This run uses the ASAP7 PDK with modified .lib files. The gates' delay, capacitance and power values were changed, so the results differ from those of the original ASAP7. The other PDK files (.lef, .gds, wire RC) are unchanged.

**src/rtl/fft_ip_feeder.sv**
```systemverilog
// Frame assembler for the radix-2 SDF fft core: buffers 2^N samples per frame in a
// ping-pong memory and replays each frame as a gapless burst with a start pulse.
module fft_ip_feeder #(
  parameter int unsigned N = 3,
  parameter int unsigned W = 32
) (
  input  logic         clk,
  input  logic         rst_n,
  input  logic [W-1:0] in_data,
  input  logic         in_valid,
  output logic         in_ready,
  input  logic         in_flush,
  output logic [W-1:0] op_data,
  output logic         op_start,
  output logic         op_valid,
  output logic [15:0]  frame_cnt
);

  localparam int unsigned L     = 1 << N;
  localparam int unsigned IDX_W = N;
  localparam logic [IDX_W-1:0] LAST_IDX  = IDX_W'(L - 1);
  localparam logic [IDX_W-1:0] FIRST_IDX = '0;

  typedef enum logic {WR_FILL, WR_PAD} wr_state_e;
  typedef enum logic {RD_IDLE, RD_STREAM} rd_state_e;

  wr_state_e        wr_state;
  rd_state_e        rd_state;
  logic             wr_bank;
  logic             rd_bank;
  logic [IDX_W-1:0] wr_idx;
  logic [IDX_W-1:0] rd_idx;
  logic [1:0]       bank_full;

  logic [W-1:0]     mem [2][L];

  logic             accept;
  logic             wr_last;
  logic [IDX_W-1:0] wr_idx_after;
  logic             mem_we;
  logic [W-1:0]     mem_wdata;
  logic [1:0]       wr_set;
  logic [1:0]       rd_clr;

  // Write-side handshake, memory write port and bank flag set/clear requests
  always_comb begin
    in_ready     = !bank_full[wr_bank] && (wr_state == WR_FILL);
    accept       = in_valid && in_ready;
    wr_last      = (wr_idx == LAST_IDX);
    wr_idx_after = accept ? wr_idx + IDX_W'(1) : wr_idx;
    mem_we       = 1'b0;
    mem_wdata    = in_data;
    wr_set       = 2'b00;
    rd_clr       = 2'b00;
    case (wr_state)
      WR_FILL: begin
        if (accept) begin
          mem_we = 1'b1;
          if (wr_last) wr_set[wr_bank] = 1'b1;
        end
      end
      WR_PAD: begin
        mem_we    = 1'b1;
        mem_wdata = '0;
        if (wr_last) wr_set[wr_bank] = 1'b1;
      end
      default: ;
    endcase
    if (rd_state == RD_STREAM && rd_idx == LAST_IDX) rd_clr[rd_bank] = 1'b1;
  end

  always_ff @(posedge clk) begin
    if (mem_we) mem[wr_bank][wr_idx] <= mem_wdata;
  end

  // Write and read FSMs; the two banks' full flags are the only shared state
  always_ff @(posedge clk or negedge rst_n) begin
    if (!rst_n) begin
      wr_state  <= WR_FILL;
      rd_state  <= RD_IDLE;
      wr_bank   <= 1'b0;
      rd_bank   <= 1'b0;
      wr_idx    <= '0;
      rd_idx    <= '0;
      bank_full <= 2'b00;
      op_data   <= '0;
      op_start  <= 1'b0;
      op_valid  <= 1'b0;
      frame_cnt <= '0;
    end else begin
      bank_full <= (bank_full | wr_set) & ~rd_clr;

      case (wr_state)
        WR_FILL: begin
          if (accept) begin
            wr_idx <= wr_idx + IDX_W'(1);
            if (wr_last) wr_bank <= ~wr_bank;
          end
          // A flush that lands on a frame boundary has nothing to pad
          if (in_flush && wr_idx_after != FIRST_IDX) wr_state <= WR_PAD;
        end
        WR_PAD: begin
          wr_idx <= wr_idx + IDX_W'(1);
          if (wr_last) begin
            wr_bank  <= ~wr_bank;
            wr_state <= WR_FILL;
          end
        end
        default: wr_state <= WR_FILL;
      endcase

      case (rd_state)
        RD_IDLE: begin
          if (bank_full[rd_bank]) begin
            rd_state <= RD_STREAM;
            op_valid <= 1'b1;
            op_start <= 1'b1;
            op_data  <= mem[rd_bank][FIRST_IDX];
            rd_idx   <= IDX_W'(1);
          end
        end
        RD_STREAM: begin
          // rd_idx wraps to zero only on the edge after the last sample went out
          if (rd_idx == FIRST_IDX) begin
            frame_cnt <= frame_cnt + 16'd1;
            if (bank_full[rd_bank]) begin
              op_start <= 1'b1;
              op_data  <= mem[rd_bank][FIRST_IDX];
              rd_idx   <= IDX_W'(1);
            end else begin
              op_start <= 1'b0;
              op_valid <= 1'b0;
              op_data  <= '0;
              rd_state <= RD_IDLE;
            end
          end else begin
            op_start <= 1'b0;
            op_data  <= mem[rd_bank][rd_idx];
            rd_idx   <= rd_idx + IDX_W'(1);
            if (rd_idx == LAST_IDX) rd_bank <= ~rd_bank;
          end
        end
        default: rd_state <= RD_IDLE;
      endcase
    end
  end

endmodule

```
**config.mk**
```make
export PLATFORM = asap7
export DESIGN_NAME = fft_ip_feeder
export DESIGN_NICKNAME = d
export VERILOG_FILES = /design/src/rtl/fft_ip_feeder.sv
export SDC_FILE = /design/constraint.sdc
export NUM_CORES = 1
export LEC_CHECK = 0
export BC_NLDM_LIB_FILES = /design/modified/asap7sc7p5t_AO_RVT_FF_nldm_211120.lib /design/modified/asap7sc7p5t_INVBUF_RVT_FF_nldm_220122.lib /design/modified/asap7sc7p5t_OA_RVT_FF_nldm_211120.lib /design/modified/asap7sc7p5t_SIMPLE_RVT_FF_nldm_211120.lib /design/modified/asap7sc7p5t_SEQ_RVT_FF_nldm_220123.lib
export CAP_MARGIN = 25
export CELL_PAD_IN_SITES_DETAIL_PLACEMENT = 0
export CELL_PAD_IN_SITES_GLOBAL_PLACEMENT = 1
export CORE_MARGIN = 1
export CORE_UTILIZATION = 30
export CORNER = BC
export DETAILED_ROUTE_END_ITERATION = 12
export DONT_BUFFER_PORTS = 1
export PLACE_DENSITY_LB_ADDON = 0.2
export SLEW_MARGIN = 10
export SYNTH_ARGS = -nofsm -noshare
export SYNTH_HDL_FRONTEND = slang
export SYNTH_SLANG_ARGS = --single-unit
```
**constraint.sdc**
```tcl
# times in ps, capacitances in fF
create_clock -name clk -period 270 [get_ports clk]
set_clock_uncertainty 10 [all_clocks]
set_input_delay 40.5 -clock clk [delete_from_list [all_inputs] [get_ports clk]]
set_output_delay 40.5 -clock clk [all_outputs]
set_load 5 [all_outputs]
```
**asap7_excerpts/config.mk**
```make
# Excerpt of asap7/config.mk
# A value set with ?= is a default, which the design's own settings replace.
export DONT_USE_CELLS          = *x1p*_ASAP7* *xp*_ASAP7*
export DONT_USE_CELLS          += SDF* ICG*
export MIN_ROUTING_LAYER       ?= M2
export MIN_CLK_ROUTING_LAYER   ?= M4
export MAX_ROUTING_LAYER       ?= M7
```
**asap7_excerpts/tech.lef**
```lef
# Excerpt of asap7/lef/asap7_tech_1x_201209.lef
LAYER M2
  TYPE ROUTING ;
  DIRECTION HORIZONTAL ;
  WIDTH 0.018 ;
  PITCH 0.045 0.036 ;
END M2
LAYER M3
  TYPE ROUTING ;
  DIRECTION VERTICAL ;
  PITCH 0.036 ;
  WIDTH 0.018 ;
END M3
LAYER M4
  TYPE ROUTING ;
  DIRECTION HORIZONTAL ;
  PITCH 0.048 ;
  WIDTH 0.024 ;
END M4
LAYER M5
  TYPE ROUTING ;
  DIRECTION VERTICAL ;
  PITCH 0.048 ;
  WIDTH 0.024 ;
END M5
LAYER M6
  TYPE ROUTING ;
  DIRECTION HORIZONTAL ;
  PITCH 0.064 ;
  WIDTH 0.032 ;
END M6
LAYER M7
  TYPE ROUTING ;
  DIRECTION VERTICAL ;
  PITCH 0.064 ;
  WIDTH 0.032 ;
  TYPE ROUTING ;
  DIRECTION VERTICAL ;
END M7
# Excerpt of asap7/lef/asap7sc7p5t_28_R_1x_220121a.lef
SITE asap7sc7p5t
  CLASS CORE ;
  SIZE 0.054 BY 0.270 ;
END asap7sc7p5t
```
**asap7_excerpts/setRC.tcl**
```tcl
# Excerpt of asap7/setRC.tcl
# Resistance in kohm and capacitance in fF, per um of wire. Final timing uses extracted values instead.
set_layer_rc -layer M2 -resistance 4.62311E-02 -capacitance 1.84542E-01
set_layer_rc -layer M3 -resistance 3.63251E-02 -capacitance 1.53955E-01
set_layer_rc -layer M4 -resistance 2.03083E-02 -capacitance 1.89434E-01
set_layer_rc -layer M5 -resistance 1.93005E-02 -capacitance 1.71593E-01
set_layer_rc -layer M6 -resistance 1.18619E-02 -capacitance 1.76146E-01
set_layer_rc -layer M7 -resistance 1.25311E-02 -capacitance 1.47030E-01
set_wire_rc -signal -resistance 3.23151E-02 -capacitance 1.73323E-01
set_wire_rc -clock -resistance 5.13971E-02 -capacitance 1.44549E-01
```
**asap7_excerpts/modified/cells.lib**
```liberty
/* Modified .lib (not the original ASAP7 values) */
/* An excerpt, not the whole library; the values are the modified ones that the flow read. It holds,
   for a selection of cell families, the type with the most instances after synthesis of the first
   run. Some cells of the worst setup path after synthesis of the first run are included. Delay
   tables are given for some arcs of that path, cut to the rows and columns near its slews and
   loads. Of an arc's conditions, only those that set its delay on the path are kept. The other
   tables are samples, cut to their first index points. All files have the units and conditions of
   the first. Everything else is left out. */
/* /design/modified/asap7sc7p5t_AO_RVT_FF_nldm_211120.lib (modified) */
library (asap7sc7p5t_AO_RVT_FF_nldm_211120) {
  delay_model : table_lookup;
  capacitive_load_unit (1,ff);
  leakage_power_unit : "1pW";
  time_unit : "1ps";
  voltage_unit : "1V";
  input_threshold_pct_fall : 50;
  input_threshold_pct_rise : 50;
  nom_voltage : 0.77;
  output_threshold_pct_fall : 50;
  output_threshold_pct_rise : 50;
  slew_lower_threshold_pct_fall : 10;
  slew_lower_threshold_pct_rise : 10;
  slew_upper_threshold_pct_fall : 90;
  slew_upper_threshold_pct_rise : 90;
  lu_table_template (delay_template_7x7_x1) {
    variable_1 : input_net_transition;
    variable_2 : total_output_net_capacitance;
  }
  power_lut_template (power_template_7x7_x1) {
    variable_1 : input_transition_time;
    variable_2 : total_output_net_capacitance;
  }
  cell (AO21x1_ASAP7_75t_R) {
    area : 0.08748;
    pin (Y) {
      direction : output;
      function : "(A1 * A2) + (B)";
      timing () {
        related_pin : "B";
        timing_sense : positive_unate;
        timing_type : combinational;
        when : "(!A1 * A2)";
        cell_fall (delay_template_7x7_x1) {
          index_1 ("5, 10, 20");
          index_2 ("1.44, 2.88");
          values ( \
            "17.8557, 21.7998", \
            "19.0168, 22.9493", \
            "21.2115, 25.1677" \
          );
        }
      }
    }
    pin (A1) {
      direction : input;
      capacitance : 0.421605;
      rise_capacitance : 0.421605;
      fall_capacitance : 0.415886;
    }
    pin (A2) {
      direction : input;
      capacitance : 0.431238;
      rise_capacitance : 0.431238;
      fall_capacitance : 0.431121;
    }
    pin (B) {
      direction : input;
      capacitance : 0.431435;
      rise_capacitance : 0.426236;
      fall_capacitance : 0.431435;
    }
  }
  cell (AOI21x1_ASAP7_75t_R) {
    area : 0.11664;
    leakage_power () {
      value : 70.2896;
    }
    pin (Y) {
      direction : output;
      function : "(!A1 * !B) + (!A2 * !B)";
      timing () {
        related_pin : "A2";
        timing_sense : negative_unate;
        timing_type : combinational;
        cell_rise (delay_template_7x7_x1) {
          index_1 ("5, 10, 20");
          index_2 ("1.44, 2.88, 5.76");
          values ( \
            "9.81546, 13.6647, 21.2684", \
            "11.0893, 14.9352, 22.5354", \
            "13.2757, 17.4334, 25.1087" \
          );
        }
      }
      internal_power () {
        related_pin : "B";
        when : "(!A1 * !A2)";
        rise_power (power_template_7x7_x1) {
          index_1 ("5, 10");
          index_2 ("0.36, 0.72, 1.44");
          values ( \
            "0.298816, 0.303215, 0.307788", \
            "0.293787, 0.296228, 0.300534" \
          );
        }
      }
    }
    pin (A1) {
      direction : input;
      capacitance : 0.843057;
      rise_capacitance : 0.83183;
      fall_capacitance : 0.843057;
    }
    pin (A2) {
      direction : input;
      capacitance : 0.741044;
      rise_capacitance : 0.740411;
      fall_capacitance : 0.741044;
    }
    pin (B) {
      direction : input;
      capacitance : 0.844302;
      rise_capacitance : 0.844302;
      fall_capacitance : 0.842608;
    }
  }
}
/* /design/modified/asap7sc7p5t_INVBUF_RVT_FF_nldm_220122.lib (modified) */
library (asap7sc7p5t_INVBUF_RVT_FF_nldm_211120) {
  lu_table_template (delay_template_7x7_x1) {
    variable_1 : input_net_transition;
    variable_2 : total_output_net_capacitance;
  }
  cell (BUFx2_ASAP7_75t_R) {
    area : 0.0729;
    leakage_power () {
      value : 69.5829;
    }
    pin (Y) {
      direction : output;
      function : "A";
    }
    pin (A) {
      direction : input;
      capacitance : 0.41547;
      rise_capacitance : 0.41547;
      fall_capacitance : 0.415228;
    }
  }
  cell (BUFx3_ASAP7_75t_R) {
    area : 0.08748;
    pin (Y) {
      direction : output;
      function : "A";
      timing () {
        related_pin : "A";
        timing_sense : positive_unate;
        timing_type : combinational;
        cell_rise (delay_template_7x7_x1) {
          index_1 ("20, 40");
          index_2 ("2.88, 5.76, 11.52");
          values ( \
            "14.6958, 17.1313, 21.5531", \
            "17.7479, 20.2108, 24.7102" \
          );
        }
      }
    }
    pin (A) {
      direction : input;
      capacitance : 0.499329;
      rise_capacitance : 0.499224;
      fall_capacitance : 0.499329;
    }
  }
  cell (INVx1_ASAP7_75t_R) {
    area : 0.04374;
    leakage_power () {
      value : 31.6377;
    }
    pin (Y) {
      direction : output;
      function : "!A";
      timing () {
        related_pin : "A";
        timing_sense : negative_unate;
        timing_type : combinational;
        cell_rise (delay_template_7x7_x1) {
          index_1 ("5, 10, 20");
          index_2 ("0.72, 1.44");
          values ( \
            "3.29476, 4.54755", \
            "4.23236, 5.61434", \
            "5.55926, 7.39494" \
          );
        }
      }
    }
    pin (A) {
      direction : input;
      capacitance : 0.485438;
      rise_capacitance : 0.485411;
      fall_capacitance : 0.485438;
    }
  }
}
/* /design/modified/asap7sc7p5t_OA_RVT_FF_nldm_211120.lib (modified) */
library (asap7sc7p5t_OA_RVT_FF_nldm_211120) {
  lu_table_template (delay_template_7x7_x1) {
    variable_1 : input_net_transition;
    variable_2 : total_output_net_capacitance;
  }
  cell (OA211x2_ASAP7_75t_R) {
    area : 0.11664;
    leakage_power () {
      value : 140.634;
    }
    pin (Y) {
      direction : output;
      function : "(A1 * B * C) + (A2 * B * C)";
    }
    pin (A1) {
      direction : input;
      capacitance : 0.395051;
      rise_capacitance : 0.391746;
      fall_capacitance : 0.395051;
    }
    pin (A2) {
      direction : input;
      capacitance : 0.416406;
      rise_capacitance : 0.416149;
      fall_capacitance : 0.416406;
    }
    pin (B) {
      direction : input;
      capacitance : 0.319022;
      rise_capacitance : 0.319022;
      fall_capacitance : 0.314112;
    }
    pin (C) {
      direction : input;
      capacitance : 0.326501;
      rise_capacitance : 0.326501;
      fall_capacitance : 0.320574;
    }
  }
  cell (OA21x2_ASAP7_75t_R) {
    area : 0.10206;
    pin (Y) {
      direction : output;
      function : "(A1 * B) + (A2 * B)";
      timing () {
        related_pin : "B";
        timing_sense : positive_unate;
        timing_type : combinational;
        when : "(A1 * !A2)";
        cell_rise (delay_template_7x7_x1) {
          index_1 ("5, 10");
          index_2 ("1.44, 2.88");
          values ( \
            "13.4631, 15.5803", \
            "14.2251, 16.341" \
          );
        }
      }
    }
    pin (A1) {
      direction : input;
      capacitance : 0.451401;
      rise_capacitance : 0.445388;
      fall_capacitance : 0.451401;
    }
    pin (A2) {
      direction : input;
      capacitance : 0.473398;
      rise_capacitance : 0.473398;
      fall_capacitance : 0.473347;
    }
    pin (B) {
      direction : input;
      capacitance : 0.464514;
      rise_capacitance : 0.464514;
      fall_capacitance : 0.459354;
    }
  }
}
/* /design/modified/asap7sc7p5t_SIMPLE_RVT_FF_nldm_211120.lib (modified) */
library (asap7sc7p5t_SIMPLE_RVT_FF_nldm_250407) {
  lu_table_template (delay_template_7x7) {
    variable_1 : input_net_transition;
    variable_2 : total_output_net_capacitance;
  }
  power_lut_template (power_template_7x7) {
    variable_1 : input_transition_time;
    variable_2 : total_output_net_capacitance;
  }
  cell (AND2x2_ASAP7_75t_R) {
    area : 0.08748;
    pin (Y) {
      direction : output;
      function : "(A * B)";
      timing () {
        related_pin : "B";
        timing_sense : positive_unate;
        timing_type : combinational;
        cell_fall (delay_template_7x7) {
          index_1 ("10, 20, 40");
          index_2 ("1.44, 2.88");
          values ( \
            "8.72004, 9.97634", \
            "10.511, 11.7587", \
            "13.2046, 14.5312" \
          );
        }
      }
    }
    pin (A) {
      direction : input;
      capacitance : 0.576838;
      rise_capacitance : 0.576838;
      fall_capacitance : 0.565321;
    }
    pin (B) {
      direction : input;
      capacitance : 0.588551;
      rise_capacitance : 0.587662;
      fall_capacitance : 0.588551;
    }
  }
  cell (AND4x1_ASAP7_75t_R) {
    area : 0.10206;
    cell_leakage_power : 68.7594;
    leakage_power () {
      value : 68.7594;
    }
    pin (Y) {
      direction : output;
      function : "(A * B * C * D)";
      internal_power () {
        related_pin : "D";
        rise_power (power_template_7x7) {
          index_1 ("5, 10");
          index_2 ("0.72, 1.44");
          values ( \
            "0.25087, 0.255623", \
            "0.244422, 0.249084" \
          );
        }
      }
    }
    pin (A) {
      direction : input;
      capacitance : 0.670742;
      rise_capacitance : 0.669516;
      fall_capacitance : 0.670742;
    }
    pin (B) {
      direction : input;
      capacitance : 0.626136;
      rise_capacitance : 0.626136;
      fall_capacitance : 0.615382;
    }
    pin (C) {
      direction : input;
      capacitance : 0.624353;
      rise_capacitance : 0.624353;
      fall_capacitance : 0.612645;
    }
    pin (D) {
      direction : input;
      capacitance : 0.642657;
      rise_capacitance : 0.642657;
      fall_capacitance : 0.630205;
    }
  }
  cell (NAND2x1_ASAP7_75t_R) {
    area : 0.08748;
    cell_leakage_power : 64.9903;
    leakage_power () {
      value : 64.9903;
    }
    pin (Y) {
      direction : output;
      function : "(!A) + (!B)";
      timing () {
        related_pin : "A";
        timing_sense : negative_unate;
        timing_type : combinational;
        cell_rise (delay_template_7x7) {
          index_1 ("5, 10");
          index_2 ("0.72, 1.44");
          values ( \
            "4.42032, 5.5616", \
            "5.35457, 6.50267" \
          );
        }
      }
    }
    pin (A) {
      direction : input;
      capacitance : 1.08977;
      rise_capacitance : 1.08977;
      fall_capacitance : 1.05576;
    }
    pin (B) {
      direction : input;
      capacitance : 1.09136;
      rise_capacitance : 1.08973;
      fall_capacitance : 1.09136;
    }
  }
  cell (NOR2x1_ASAP7_75t_R) {
    area : 0.08748;
    cell_leakage_power : 65.1395;
    leakage_power () {
      value : 65.1395;
    }
    pin (Y) {
      direction : output;
      function : "(!A * !B)";
      timing () {
        related_pin : "A";
        timing_sense : negative_unate;
        timing_type : combinational;
        cell_rise (delay_template_7x7) {
          index_1 ("5, 10, 20");
          index_2 ("0.72, 1.44");
          values ( \
            "5.83477, 7.45926", \
            "6.88282, 8.55916", \
            "8.23304, 10.2317" \
          );
        }
      }
    }
    pin (A) {
      direction : input;
      capacitance : 1.01318;
      rise_capacitance : 0.979058;
      fall_capacitance : 1.01318;
    }
    pin (B) {
      direction : input;
      capacitance : 1.0269;
      rise_capacitance : 1.0269;
      fall_capacitance : 1.02507;
    }
  }
  cell (OR4x1_ASAP7_75t_R) {
    area : 0.10206;
    cell_leakage_power : 79.8994;
    leakage_power () {
      value : 79.8994;
    }
    pin (Y) {
      direction : output;
      function : "(A) + (B) + (C) + (D)";
      timing () {
        related_pin : "B";
        timing_sense : positive_unate;
        timing_type : combinational;
        cell_rise (delay_template_7x7) {
          index_1 ("10, 20");
          index_2 ("0.72, 1.44");
          values ( \
            "9.2959, 10.9016", \
            "10.9888, 12.6168" \
          );
        }
      }
    }
    pin (A) {
      direction : input;
      capacitance : 0.479559;
      rise_capacitance : 0.479559;
      fall_capacitance : 0.478427;
    }
    pin (B) {
      direction : input;
      capacitance : 0.447961;
      rise_capacitance : 0.439565;
      fall_capacitance : 0.447961;
    }
    pin (C) {
      direction : input;
      capacitance : 0.447004;
      rise_capacitance : 0.437756;
      fall_capacitance : 0.447004;
    }
    pin (D) {
      direction : input;
      capacitance : 0.460223;
      rise_capacitance : 0.450169;
      fall_capacitance : 0.460223;
    }
  }
  cell (TIEHIx1_ASAP7_75t_R) {
    area : 0.04374;
    cell_leakage_power : 1.47024;
    leakage_power () {
      value : 1.47024;
    }
    pin (H) {
      direction : output;
      function : "1";
    }
  }
  cell (XNOR2x2_ASAP7_75t_R) {
    area : 0.16038;
    cell_leakage_power : 152.821;
    leakage_power () {
      value : 152.821;
    }
    pin (Y) {
      direction : output;
      function : "(A * B) + (!A * !B)";
      timing () {
        related_pin : "A";
        timing_sense : non_unate;
        timing_type : combinational;
        cell_rise (delay_template_7x7) {
          index_1 ("5, 10, 20");
          index_2 ("1.44, 2.88, 5.76");
          values ( \
            "17.2103, 19.0922, 22.471", \
            "18.1693, 20.0557, 23.4311", \
            "19.8477, 21.7317, 25.1158" \
          );
        }
      }
    }
    pin (A) {
      direction : input;
      capacitance : 0.995661;
      rise_capacitance : 0.989764;
      fall_capacitance : 0.995661;
    }
    pin (B) {
      direction : input;
      capacitance : 0.933193;
      rise_capacitance : 0.933193;
      fall_capacitance : 0.84476;
    }
  }
}
/* /design/modified/asap7sc7p5t_SEQ_RVT_FF_nldm_220123.lib (modified) */
library (asap7sc7p5t_SEQ_RVT_FF_nldm_220123) {
  lu_table_template (delay_template_7x7) {
    variable_1 : input_net_transition;
    variable_2 : total_output_net_capacitance;
  }
  power_lut_template (passive_power_template_7x1) {
    variable_1 : input_transition_time;
  }
  cell (DFFASRHQNx1_ASAP7_75t_R) {
    area : 0.37908;
    pin (QN) {
      direction : output;
      function : "IQN";
      timing () {
        related_pin : "CLK";
        timing_sense : non_unate;
        timing_type : rising_edge;
        cell_fall (delay_template_7x7) {
          index_1 ("5, 10");
          index_2 ("2.88, 5.76");
          values ( \
            "26.1837, 31.5783", \
            "27.0449, 32.4379" \
          );
        }
      }
    }
    pin (CLK) {
      direction : input;
      capacitance : 0.412585;
      rise_capacitance : 0.412585;
      fall_capacitance : 0.412426;
    }
    pin (D) {
      direction : input;
      capacitance : 0.511212;
      rise_capacitance : 0.511212;
      fall_capacitance : 0.508819;
    }
    pin (RESETN) {
      direction : input;
      capacitance : 0.658385;
      rise_capacitance : 0.658385;
      fall_capacitance : 0.656248;
    }
    pin (SETN) {
      direction : input;
      capacitance : 0.954857;
      rise_capacitance : 0.95293;
      fall_capacitance : 0.954857;
    }
    ff (IQN,IQNN) {
      clear : "!SETN";
      clocked_on : "CLK";
      next_state : "!D";
      preset : "!RESETN";
    }
  }
  cell (DFFHQNx1_ASAP7_75t_R) {
    area : 0.2916;
    leakage_power () {
      value : 176.317;
    }
    pin (QN) {
      direction : output;
      function : "IQN";
    }
    pin (CLK) {
      direction : input;
      capacitance : 0.428048;
      rise_capacitance : 0.424308;
      fall_capacitance : 0.428048;
      internal_power () {
        when : "(!D * !QN)";
        fall_power (passive_power_template_7x1) {
          index_1 ("5, 10, 20");
          values ( \
            "0.649645, 0.644401, 0.639734" \
          );
        }
      }
    }
    pin (D) {
      direction : input;
      capacitance : 0.509507;
      rise_capacitance : 0.509507;
      fall_capacitance : 0.50779;
    }
    ff (IQN,IQNN) {
      clocked_on : "CLK";
      next_state : "!D";
    }
  }
}
```
# results with the modified .lib
# The excerpt's cells in the synthesized netlist of the first run

Instances and area:

| cell                          | count | area (µm²) |
|---|---|---|
| DFFHQNx1                      | 512   | 149.299 |
| BUFx2                         | 400   | 29.160 |
| AND4x1                        | 390   | 39.803 |
| AOI21x1                       | 312   | 36.392 |
| NAND2x1                       | 214   | 18.721 |
| INVx1                         | 197   | 8.617 |
| AO21x1                        | 195   | 17.059 |
| OA211x2                       | 150   | 17.496 |
| AND2x2                        | 148   | 12.947 |
| OR4x1                         | 126   | 12.860 |
| DFFASRHQNx1                   | 62    | 23.503 |
| OA21x2                        | 59    | 6.022 |
| BUFx3                         | 37    | 3.237 |
| XNOR2x2                       | 16    | 2.566 |
| NOR2x1                        | 8     | 0.700 |
| TIEHIx1                       | 1     | 0.044 |
| types not in the excerpt (22) | 329   | 40.547 |
| all cells                     | 3,156 | 418.971 |

# Worst setup path after synthesis of the first run, arc by arc

OpenSTA, ideal clock, no wires.

Path kind: register to register
Clock arrival at the launching flip-flop: 0.0 ps

Arcs:

| cell        | pins    | edge in and out | input slew (ps) | fanout | output load (fF) | cell delay (ps) | output arrival (ps) |
|---|---|---|---|---|---|---|---|
| DFFASRHQNx1 | CLK->QN | rise->fall      | 0.0             | 4      | 3.55             | 26.6            | 26.6 |
| AND2x2      | B->Y    | fall->fall      | 16.8            | 1      | 0.43             | 9.1             | 35.7 |
| AO21x1      | B->Y    | fall->fall      | 2.8             | 3      | 1.76             | 18.2            | 53.9 |
| AOI21x1     | A2->Y   | fall->rise      | 12.5            | 8      | 3.57             | 17.4            | 71.2 |
| BUFx3       | A->Y    | rise->rise      | 27.3            | 10     | 4.39             | 17.1            | 88.3 |
| BUFx2       | A->Y    | rise->rise      | 10.5            | 10     | 4.13             | 15.6            | 104.0 |
| BUFx2       | A->Y    | rise->rise      | 12.9            | 10     | 4.40             | 16.5            | 120.4 |
| OR4x1       | B->Y    | rise->rise      | 13.5            | 1      | 0.46             | 9.3             | 129.8 |
| OA21x2      | B->Y    | rise->rise      | 4.5             | 1      | 0.51             | 12.0            | 141.8 |

Data arrival time: 141.8 ps
Data required time: 251.7 ps
Slack: 109.9 ps

# results with the modified .lib
==> results of run 1 <==
through the flow:
stage	power [mW]	hold slack (ps)
5_1_grt	18.5	1.93
2_1_floorplan	14.3	8.22
4_1_cts	17.9	0.431
3_5_place_dp	15.2	9.00
3_3_place_gp	15.2	8.76
6_report	17.9	1.63
worst max-delay path, cell delays in order, from the launching register on:
cell,delay [ps]
DFFASRHQNx1,35
INVx1,12
AO21x1,21
AO21x2,34
BUFx3,39
AND5x1,24
BUFx2,10
AO21x1,10
logic make-up after synthesis:
kind of cell           count (synthesis)
AND/OR/NAND/NOR                      974
AO/OA/AOI/OAI                        933
buffers and inverters                656
XOR/XNOR                              18
other                                  1
flip-flops                           574
registers in the layout, indices dropped and copies added (netlist names):
name / count
bank_full: 2
frame_cnt: 16
mem: 512
op_data: 32
op_start: 1
op_valid: 1
rd_bank: 1
rd_idx: 3
rd_state: 1
wr_bank: 1
wr_idx: 3
wr_state: 1
what timing repair did:
action,4_1_cts,5_1_grt
endpoints found under the setup margin,0,0
hold buffers,65,0
hold endpoints to repair,417,0
final cells by class:
cell class,count,area [µm²]
Clock buffer,54,14.0
Fill cell,6136,962
Tie cell,62,2.71
Tap cell,346,10.1
Sequential cell,574,173
Clock inverter,17,1.41
Timing Repair Buffer,173,16.3
Multi-Input combinational cell,1925,202
Inverter,199,8.73
worst max-delay path by stage:
stage | from | to | slack [ps] | cells past startpoint
2_1_floorplan | bank_full[0] | mem[1][88] | 110 | 8
3_3_place_gp | rd_bank | op_data[29] | 41 | 6
3_5_place_dp | rd_bank | op_data[29] | 42 | 6
4_1_cts | wr_bank | mem[0][227] | 40 | 7
5_1_grt | wr_bank | mem[0][226] | 15 | 7
6_report | wr_bank | mem[0][227] | 19 | 7
synthesized netlist by cell type, drive strengths merged:
library cell  instances
AND2                148
AND3                 11
AND4                390
AND5                  2
AO21                195
AO22                  6
AO221                 5
AO222                 9
AO32                 13
AOI21               312
AOI211                8
AOI22                13
BUF                 457
DFFASRHQN            62
DFFHQN              512
INV                 199
NAND2               214
NAND3                 1
NOR2                  8
OA21                 59
OA211               150
OA22                  6
OA222                 5
OA33                  9
OAI21                92
OAI22                51
OR2                  38
OR3                  32
OR4                 126
OR5                   4
TIEHI                 1
XNOR2                18
layer usage:
metal  track usage (%)  wire, µm
M5                1.53       276
M6                   0         0
M7                   0         0
M4                2.84      1200
M3                21.4      6800
M2                24.3      5570
where the power goes:
part	switching (mW)	total, mW	internal [mW]
registers	0.966	6.51	5.55
clock network	1.08	2.67	1.59
logic	5.13	8.73	3.60
==> reports/metrics.csv, run 1 <==
stage,metric,value,unit
die,coreArea,1390,µm²
finish,antenna_cells,0,
detailed_routing,vias,30900,
finish,syn_to_final_growth,2.17,%
timing,setup_violations,0,
die,io_pins,87,
finish,final_layout_size_suffix_gt1_share,22.9,%
hold_path,hold_class,primary input to async pin,
synth,synth_xor_area_share,0.696,%
cts,cts_setup_buffers,0,
timing,fin_ws,18.6,ps
setup_path,worst-setup-path-type,flip-flop to flip-flop,
synth,synth_compound_area_share,25.3,%
cts,root_buffer,BUFx8,
power_and_ir_drop,power.density,41800,nW/µm²
global_routing,grt_overflow_total,0,
synth,yosys.area_share.simple,22.2,%
setup_path,r2r_end,mem[0][227],
synth,synth_top_cell_area_share,35.6,%
detailed_routing,vias_per_cell,9.22,
detailed_routing,firstDrtPassIters,4,
finish,post-route-util,30.8,%
synth,netlist_instances,3156,
die,die_area,1550,µm²
synth,ys_seq_area_share,41.2,%
placement,dpl_cell_area,408,µm²
finish,finalInstanceArea,428,µm²
setup_path,ff2ff_setup_slack,19,ps
placement,place.gp.congestion,0.557,
timing,slew_violations,0,
synth,ys_warn_count,1,
detailed_routing,drtAntennaViolNets,0,
global_routing,grt.total_usage,10.3,%
cts,clk_latency,60,ps
timing,finalSetupTns,0,ps
synth,ys_top_cells_by_area,"DFFHQNx1 36%, AND4x1 9.5%, AOI21x1 8.7%",
power_and_ir_drop,power.leakage,270,nW
detailed_routing,drc,0,
setup_path,crit_path_start_kind,flip-flop,
timing,fin_crit,251,ps
die,die_h,39.4,µm
synth,synth_cell_type_count,38,
detailed_routing,totalWireLength,13800,µm
setup_path,path_max_fanout,67,
setup_path,reg2reg_depth,7,
timing,worstMarginPinSlew,238,ps
finish,nNetsFinal,3011,
run,maxCapViolCount,0,
cts,htree_levels,2,
setup_path,worstPathArrival,291,ps
synth,synth_top_area_cell,DFFHQNx1,
cts,clk_pin_slew_worst_paths,9,ps
timing,post-route-period-util,93.1,%
synth,synth_area,419,µm²
cts,cts_buffers,40,
setup_path,r2r-start,wr_bank,
finish,stdcell_count,3350,
synth,syn-mean-instance-area,0.133,µm²
synth,synthAdderAreaFrac,0,%
global_routing,grt_max_degree,98,
timing,relSlewSlack,25.6,%
timing,max_freq,3980,MHz
cts,cts.repair.resized,0,
finish,mostFrequentLayoutCell,DFFHQNx1,
cts,cts_sinks,574,
die,die_w,39.4,µm
cts,cts_tree,done,
timing,hold_viol,0,
global_routing,grt_pass1_vias,26400,
finish,layout_common_cells,"512 x DFFHQNx1, 390 x AND4x1, 312 x AOI21x1",
placement,io_buffers,0,
detailed_routing,wl_per_cell,4.13,µm
die,rows,138,
timing,rsz0062_at_grt,no,
global_routing,grt_pass1_wl,19200,µm
placement,dp_cells,3213,
power_and_ir_drop,ir_worst_vdd,12500,µV
outcome,status,"finished, final reports clean",
setup_path,end_kind,flip-flop,
synth,synth_comb_area_leader,compound AO/OA/AOI/OAI gates,
cts,cts.path.max_buffers,3,
setup_path,cp_data_required_time,309,ps
placement,dp_hpwl,8950,µm
detailed_routing,drt-initial-drc-count,747,
die,initial_core_util,30.1,%
synth,yosys_register_bits,574,
placement,dp_slack,42.4,ps
Power figures use the tool's default switching activity.
==> run 2, diff against run 1 <==
PLACE_DENSITY = 0.56   (was default)
PLACE_DENSITY_LB_ADDON = default   (was 0.2)
# results with the modified .lib
==> run 2 against run 1 <==
Against the previous run: critical endpoint is now mem[1][252]; combinational power about the same; sequential cell count unchanged; total power down 0.12%; final cell count up 0.45%; maximum frequency up 5.4%; core utilization up 0.12 points.
==> reports/metrics.csv, run 2 (synthesis gave the netlist of run 1 again) <==
stage,metric,value,unit,change
cts,cts.repair.resized,0,,unchanged
finish,finalInstanceArea,430,µm²,+0.41%
die,die_h,39.4,µm,unchanged
setup_path,r2r_end,mem[1][252],,
timing,rsz0062_at_grt,no,,
finish,max_flop_register,mem,,
power_and_ir_drop,power.leakage,271,nW,+0.35%
die,die_area,1550,µm²,unchanged
timing,relSlewSlack,29.1,%,+3.4 points
timing,setup_violations,0,,unchanged
finish,layout_common_cells,"512 x DFFHQNx1, 390 x AND4x1, 312 x AOI21x1",,
global_routing,grt_pass1_vias,27000,,+2.0%
finish,antenna_cells,0,,unchanged
detailed_routing,drtAntennaViolNets,0,,unchanged
detailed_routing,vias,31200,,+1.0%
cts,cts_buffers,39,,-2.5%
power_and_ir_drop,total_power,17.9,mW,-0.12%
placement,dpl_cell_area,407,µm²,-0.20%
finish,nNetsFinal,3024,,+0.43%
finish,largest_reg_flops,512,,unchanged
detailed_routing,wl_per_cell,4.05,µm,-2.1%
detailed_routing,totalWireLength,13600,µm,-1.7%
detailed_routing,drc,0,,unchanged
detailed_routing,firstDrtPassIters,4,,unchanged
die,io_pins,87,,unchanged
setup_path,startpoint,wr_bank,,
cts,clk_pin_slew_worst_paths,10,ps,about the same
die,coreArea,1390,µm²,unchanged
placement,dp_hpwl,8790,µm,-1.9%
cts,cts_tree,done,,
setup_path,r2r-start,wr_bank,,
timing,fin_ws,31.5,ps,+12.9 ps
die,die_w,39.4,µm,unchanged
cts,cts_setup_buffers,0,,unchanged
cts,htree_levels,2,,unchanged
timing,slew_violations,0,,unchanged
setup_path,crit_path_start_kind,flip-flop,,
finish,mostFrequentLayoutCell,DFFHQNx1,,
setup_path,path_max_fanout,80,,+19%
timing,hold_slack,4.79,ps,+3.16 ps
run,maxCapViolCount,0,,unchanged
timing,hold_viol,0,,unchanged
placement,place.gp.congestion,0.572,,+2.7%
power_and_ir_drop,ir_worst_vdd,12800,µV,+2.6%
finish,fillers,6171,,+0.57%
finish,final_layout_size_suffix_gt1_share,23.3,%,+0.38 points
global_routing,grt_pass1_wl,18800,µm,-1.7%
finish,syn_to_final_growth,2.59,%,
timing,finalSetupTns,0,ps,unchanged
finish,top_regs,"mem (512), op_data (32), frame_cnt (16)",,
cts,root_buffer,BUFx8,,
die,rows,138,,unchanged
timing,fin_crit,238,ps,-12.9 ps
power_and_ir_drop,power.density,41600,nW/µm²,-0.53%
detailed_routing,vias_per_cell,9.27,,+0.59%
global_routing,grt_overflow_total,0,,unchanged
timing,max_freq,4190,MHz,+5.4%
global_routing,grt_max_degree,90,,-8.2%
cts,cts.path.max_buffers,3,,unchanged
setup_path,reg2reg_depth,8,,+1
hold_path,hold_class,primary input to async pin,,
global_routing,grt.total_usage,10.1,%,-0.18 points
setup_path,worst-setup-path-type,flip-flop to flip-flop,,
detailed_routing,drt-initial-drc-count,703,,-5.9%
placement,dp_slack,45.6,ps,+3.21 ps
setup_path,worstPathArrival,279,ps,-11 ps
placement,io_buffers,0,,unchanged
setup_path,end_kind,flip-flop,,
setup_path,endpoint,mem[1][252],,
outcome,status,"finished, final reports clean",,
die,initial_core_util,30.1,%,unchanged
setup_path,cp_data_required_time,311,ps,+2 ps
timing,worstMarginPinSlew,227,ps,-11.0 ps
setup_path,ff2ff_setup_slack,32,ps,+13 ps
cts,cts_sinks,574,,unchanged
cts,clk_latency,61,ps,about the same
timing,post-route-period-util,88.3,%,-4.8 points
## run 2: changes by cell type in the layout (fill, tap and decap cells not counted), sizes merged
cell and change:
CKINVDC +3, BUF +16, INV -4
## run 2: worst min path at each step
stage	endpoint	slack [ps]
6_report	op_start	5
3_5_place_dp	mem[0][140]	9
2_1_floorplan	mem[1][128]	8
5_1_grt	mem[1][157]	2
4_1_cts	mem[1][157]	0.03
3_3_place_gp	mem[0][141]	9
## run 2: repair_timing
item / CTS / global route
endpoints found under the setup margin: 0 / 0
hold buffers: 93 / 0
hold endpoints to repair: 544 / 0
## run 2: layer usage
layer | vias to the layer above | wire length [µm] | global-route usage [%]
M1 | 10800 | - | -
M4 | 187 | 1320 | 2.86
M7 | - | 0 | 0
M5 | 0 | 337 | 1.95
M3 | 2034 | 6650 | 20.9
M6 | 0 | 0 | 0
M2 | 18200 | 5310 | 23.5
## run 2: power by group
group | switching (mW) | internal, mW | total [mW]
Sequential | 0.946 | 5.55 | 6.49
Combinational | 5.15 | 3.59 | 8.74
Clock | 1.09 | 1.56 | 2.65
## run 2: critical path, cell delays in order (launching register included)
cell and delay (ps):
DFFASRHQNx1 23, BUFx3 20, AND2x2 11, AO21x1 20, AOI21x1 29, BUFx6f 29
OR4x1 16, BUFx6f 14, AO21x1 24
## run 2: metrics by stage
step,utilization (%),cells
2_1_floorplan,-,3217
3_3_place_gp,29.3,3199
3_5_place_dp,29.3,3199
4_1_cts,30.9,3364
5_1_grt,30.9,3365
6_report,30.9,3365
## run 2: final cells by class
cell class,instances,area (µm²),share of cell area [%]
sequential,574,173,40.2
clock inverter,16,1.97,0.458
tap,346,10.1,2.35
tie,62,2.71,0.631
multi-input combinational,1925,202,47.0
inverter,199,8.73,2.03
timing repair buffer,187,17.5,4.07
clock buffer,56,13.9,3.24
==> run 3, diff against run 2 <==
CAP_MARGIN = 10   (was 25)
CORE_ASPECT_RATIO = 0.6   (was default)
# results with the modified .lib
==> run 3 against run 2 <==
Against the previous run: the flow now finishes with violations (negative setup slack); largest power group unchanged; sequential cell count did not move; count of clock-buffer cells in the layout is 11 lower; total power increased by 3.3%; worst hold slack improved by 3.7 ps; first-iteration DRC count increased by 14%; die area increased by 0.32%.
==> reports/metrics.csv, run 3 (synthesis gave the netlist of run 1 again) <==
stage,metric,value,unit,change
cts,cts_tree,done,,
cts,clk_pin_slew_worst_paths,10,ps,about the same
timing,fin_ws,-4.09,ps,-35.6 ps
detailed_routing,drc,0,,unchanged
setup_path,end_kind,flip-flop,,
cts,clk_latency,54,ps,-7 ps
finish,syn_to_final_growth,1.91,%,
finish,final_layout_size_suffix_gt1_share,22.4,%,-0.87 points
die,coreArea,1380,µm²,-0.85%
setup_path,worst-setup-path-type,flip-flop to flip-flop,,
finish,largest_reg_flops,512,,unchanged
placement,dp_hpwl,9350,µm,+6.5%
finish,top_regs,"mem (512), op_data (32), frame_cnt (16)",,
setup_path,cp_data_required_time,310,ps,about the same
timing,worstMarginPinSlew,320,ps,+92.9 ps
cts,htree_levels,2,,unchanged
cts,cts.path.max_buffers,3,,unchanged
power_and_ir_drop,ir_worst_vdd,15000,µV,+17%
power_and_ir_drop,power.leakage,271,nW,+0.17%
finish,nNetsFinal,2996,,-0.93%
detailed_routing,vias_per_cell,9.86,,+6.3%
die,die_area,1550,µm²,+0.32%
placement,place.gp.congestion,0.572,,about the same
cts,cts.repair.resized,0,,unchanged
global_routing,grt_pass1_wl,19600,µm,+4.3%
detailed_routing,totalWireLength,14500,µm,+6.6%
cts,cts_sinks,574,,unchanged
hold_path,hold_class,primary input to flip-flop,,
die,rows,106,,-23%
die,die_w,50.2,µm,+28%
setup_path,worstPathArrival,314,ps,+34 ps
die,io_pins,87,,unchanged
finish,antenna_cells,0,,unchanged
placement,dpl_cell_area,404,µm²,-0.75%
timing,setup_violations,1,,+1
timing,hold_slack,8.44,ps,+3.65 ps
setup_path,path_max_fanout,81,,+1.3%
finish,layout_common_cells,"512 x DFFHQNx1, 390 x AND4x1, 312 x AOI21x1",,
outcome,status,"complete, but fails checks",,
detailed_routing,drtAntennaViolNets,0,,unchanged
timing,post-route-period-util,102,%,+13 points
timing,max_freq,3650,MHz,-13%
timing,relSlewSlack,0.0413,%,-29 points
timing,hold_viol,0,,unchanged
detailed_routing,wl_per_cell,4.46,µm,+10%
setup_path,crit_path_start_kind,flip-flop,,
finish,post-route-util,31.0,%,+0.057 points
finish,finalInstanceArea,427,µm²,-0.66%
die,initial_core_util,30.4,%,+0.26 points
timing,rsz0062_at_grt,no,,
cts,root_buffer,BUFx16f,,
outcome,violations,negative setup slack,,
power_and_ir_drop,power.density,43300,nW/µm²,+4.0%
run,maxCapViolCount,0,,unchanged
timing,fin_crit,274,ps,+35.6 ps
timing,slew_violations,0,,unchanged
global_routing,grt_overflow_total,0,,unchanged
detailed_routing,drt-initial-drc-count,803,,+14%
cts,cts_buffers,37,,-5.1%
placement,io_buffers,0,,unchanged
finish,mostFrequentLayoutCell,DFFHQNx1,,
die,die_h,30.9,µm,-21%
finish,fillers,6023,,-2.4%
detailed_routing,vias,32000,,+2.7%
global_routing,grt.total_usage,10.7,%,+0.59 points
detailed_routing,firstDrtPassIters,4,,unchanged
global_routing,grt_max_degree,85,,-5.6%
global_routing,grt_pass1_vias,26500,,-1.8%
finish,max_flop_register,mem,,
[run 3: worst paths after layout]
path	startpoint	to	slack, ps	depth (start not counted)
min in group asynchronous	rst_n	frame_cnt[7]	9	3
worst max register to register	rd_idx[0]	op_data[12]	-4	4
worst max-delay path	rd_idx[0]	op_data[12]	-4	4
max in group asynchronous	rst_n	wr_idx[0]	180	4
worst min-delay path	in_data[2]	mem[0][98]	8	3
worst min register to register	mem[1][66]	mem[1][66]	9	1
[run 3: area by class of cell]
cell class	count	area, µm²	area share [%]
multi-input cells	1925	202	47.3
well taps	266	7.76	1.82
inverters	199	8.73	2.05
tie cells	62	2.71	0.635
flip-flops and latches	574	173	40.5
clock inverters	19	1.59	0.372
repair buffers	161	14.8	3.47
clock buffers	45	16.5	3.86
[run 3: power by group]
part / leakage, nW / switching, mW / internal [mW] / total, mW
combinational: 156 / 5.32 / 3.56 / 8.88
clock: 14.6 / 1.08 / 2.02 / 3.11
sequential: 101 / 0.954 / 5.54 / 6.49
[run 3: layer usage]
metal  vias up  GRT usage [%]  routed length (µm)  part of all wire [%]
M4         174           5.70                2100                    14
M1       10700              -                   -                     -
M7           -              0                   0                     0
M6           0              0                  24                  0.17
M3        2620           17.8                5830                    40
M2       18500           28.5                6390                    44
M5          10          0.933                 172                   1.2
[run 3: worst max-delay path, stage by stage, from the launching register on]
cell	delay, ps
DFFASRHQNx1	24
BUFx6f	18
AOI211x1	59
OR4x1	31
AO222x2	30
[run 3: repair_timing]
| action | CTS | global route |
|---|---|---|
| setup buffers | 0 | 1 |
| endpoints found under the setup margin | 0 | 6 |
| hold buffers | 62 | 3 |
| endpoints found under the hold margin | 332 | 20 |
[run 3: per-stage QoR]
stage          instances  TNS (ps)  setup WS, ps  power [mW]
2_1_floorplan       3217         0           110        14.3
3_3_place_gp        3120         0          40.6        15.2
3_5_place_dp        3120         0          45.2        15.3
4_1_cts             3246         0          42.6        18.4
5_1_grt             3251         0         0.619        19.0
6_report            3251     -4.09         -4.09        18.5
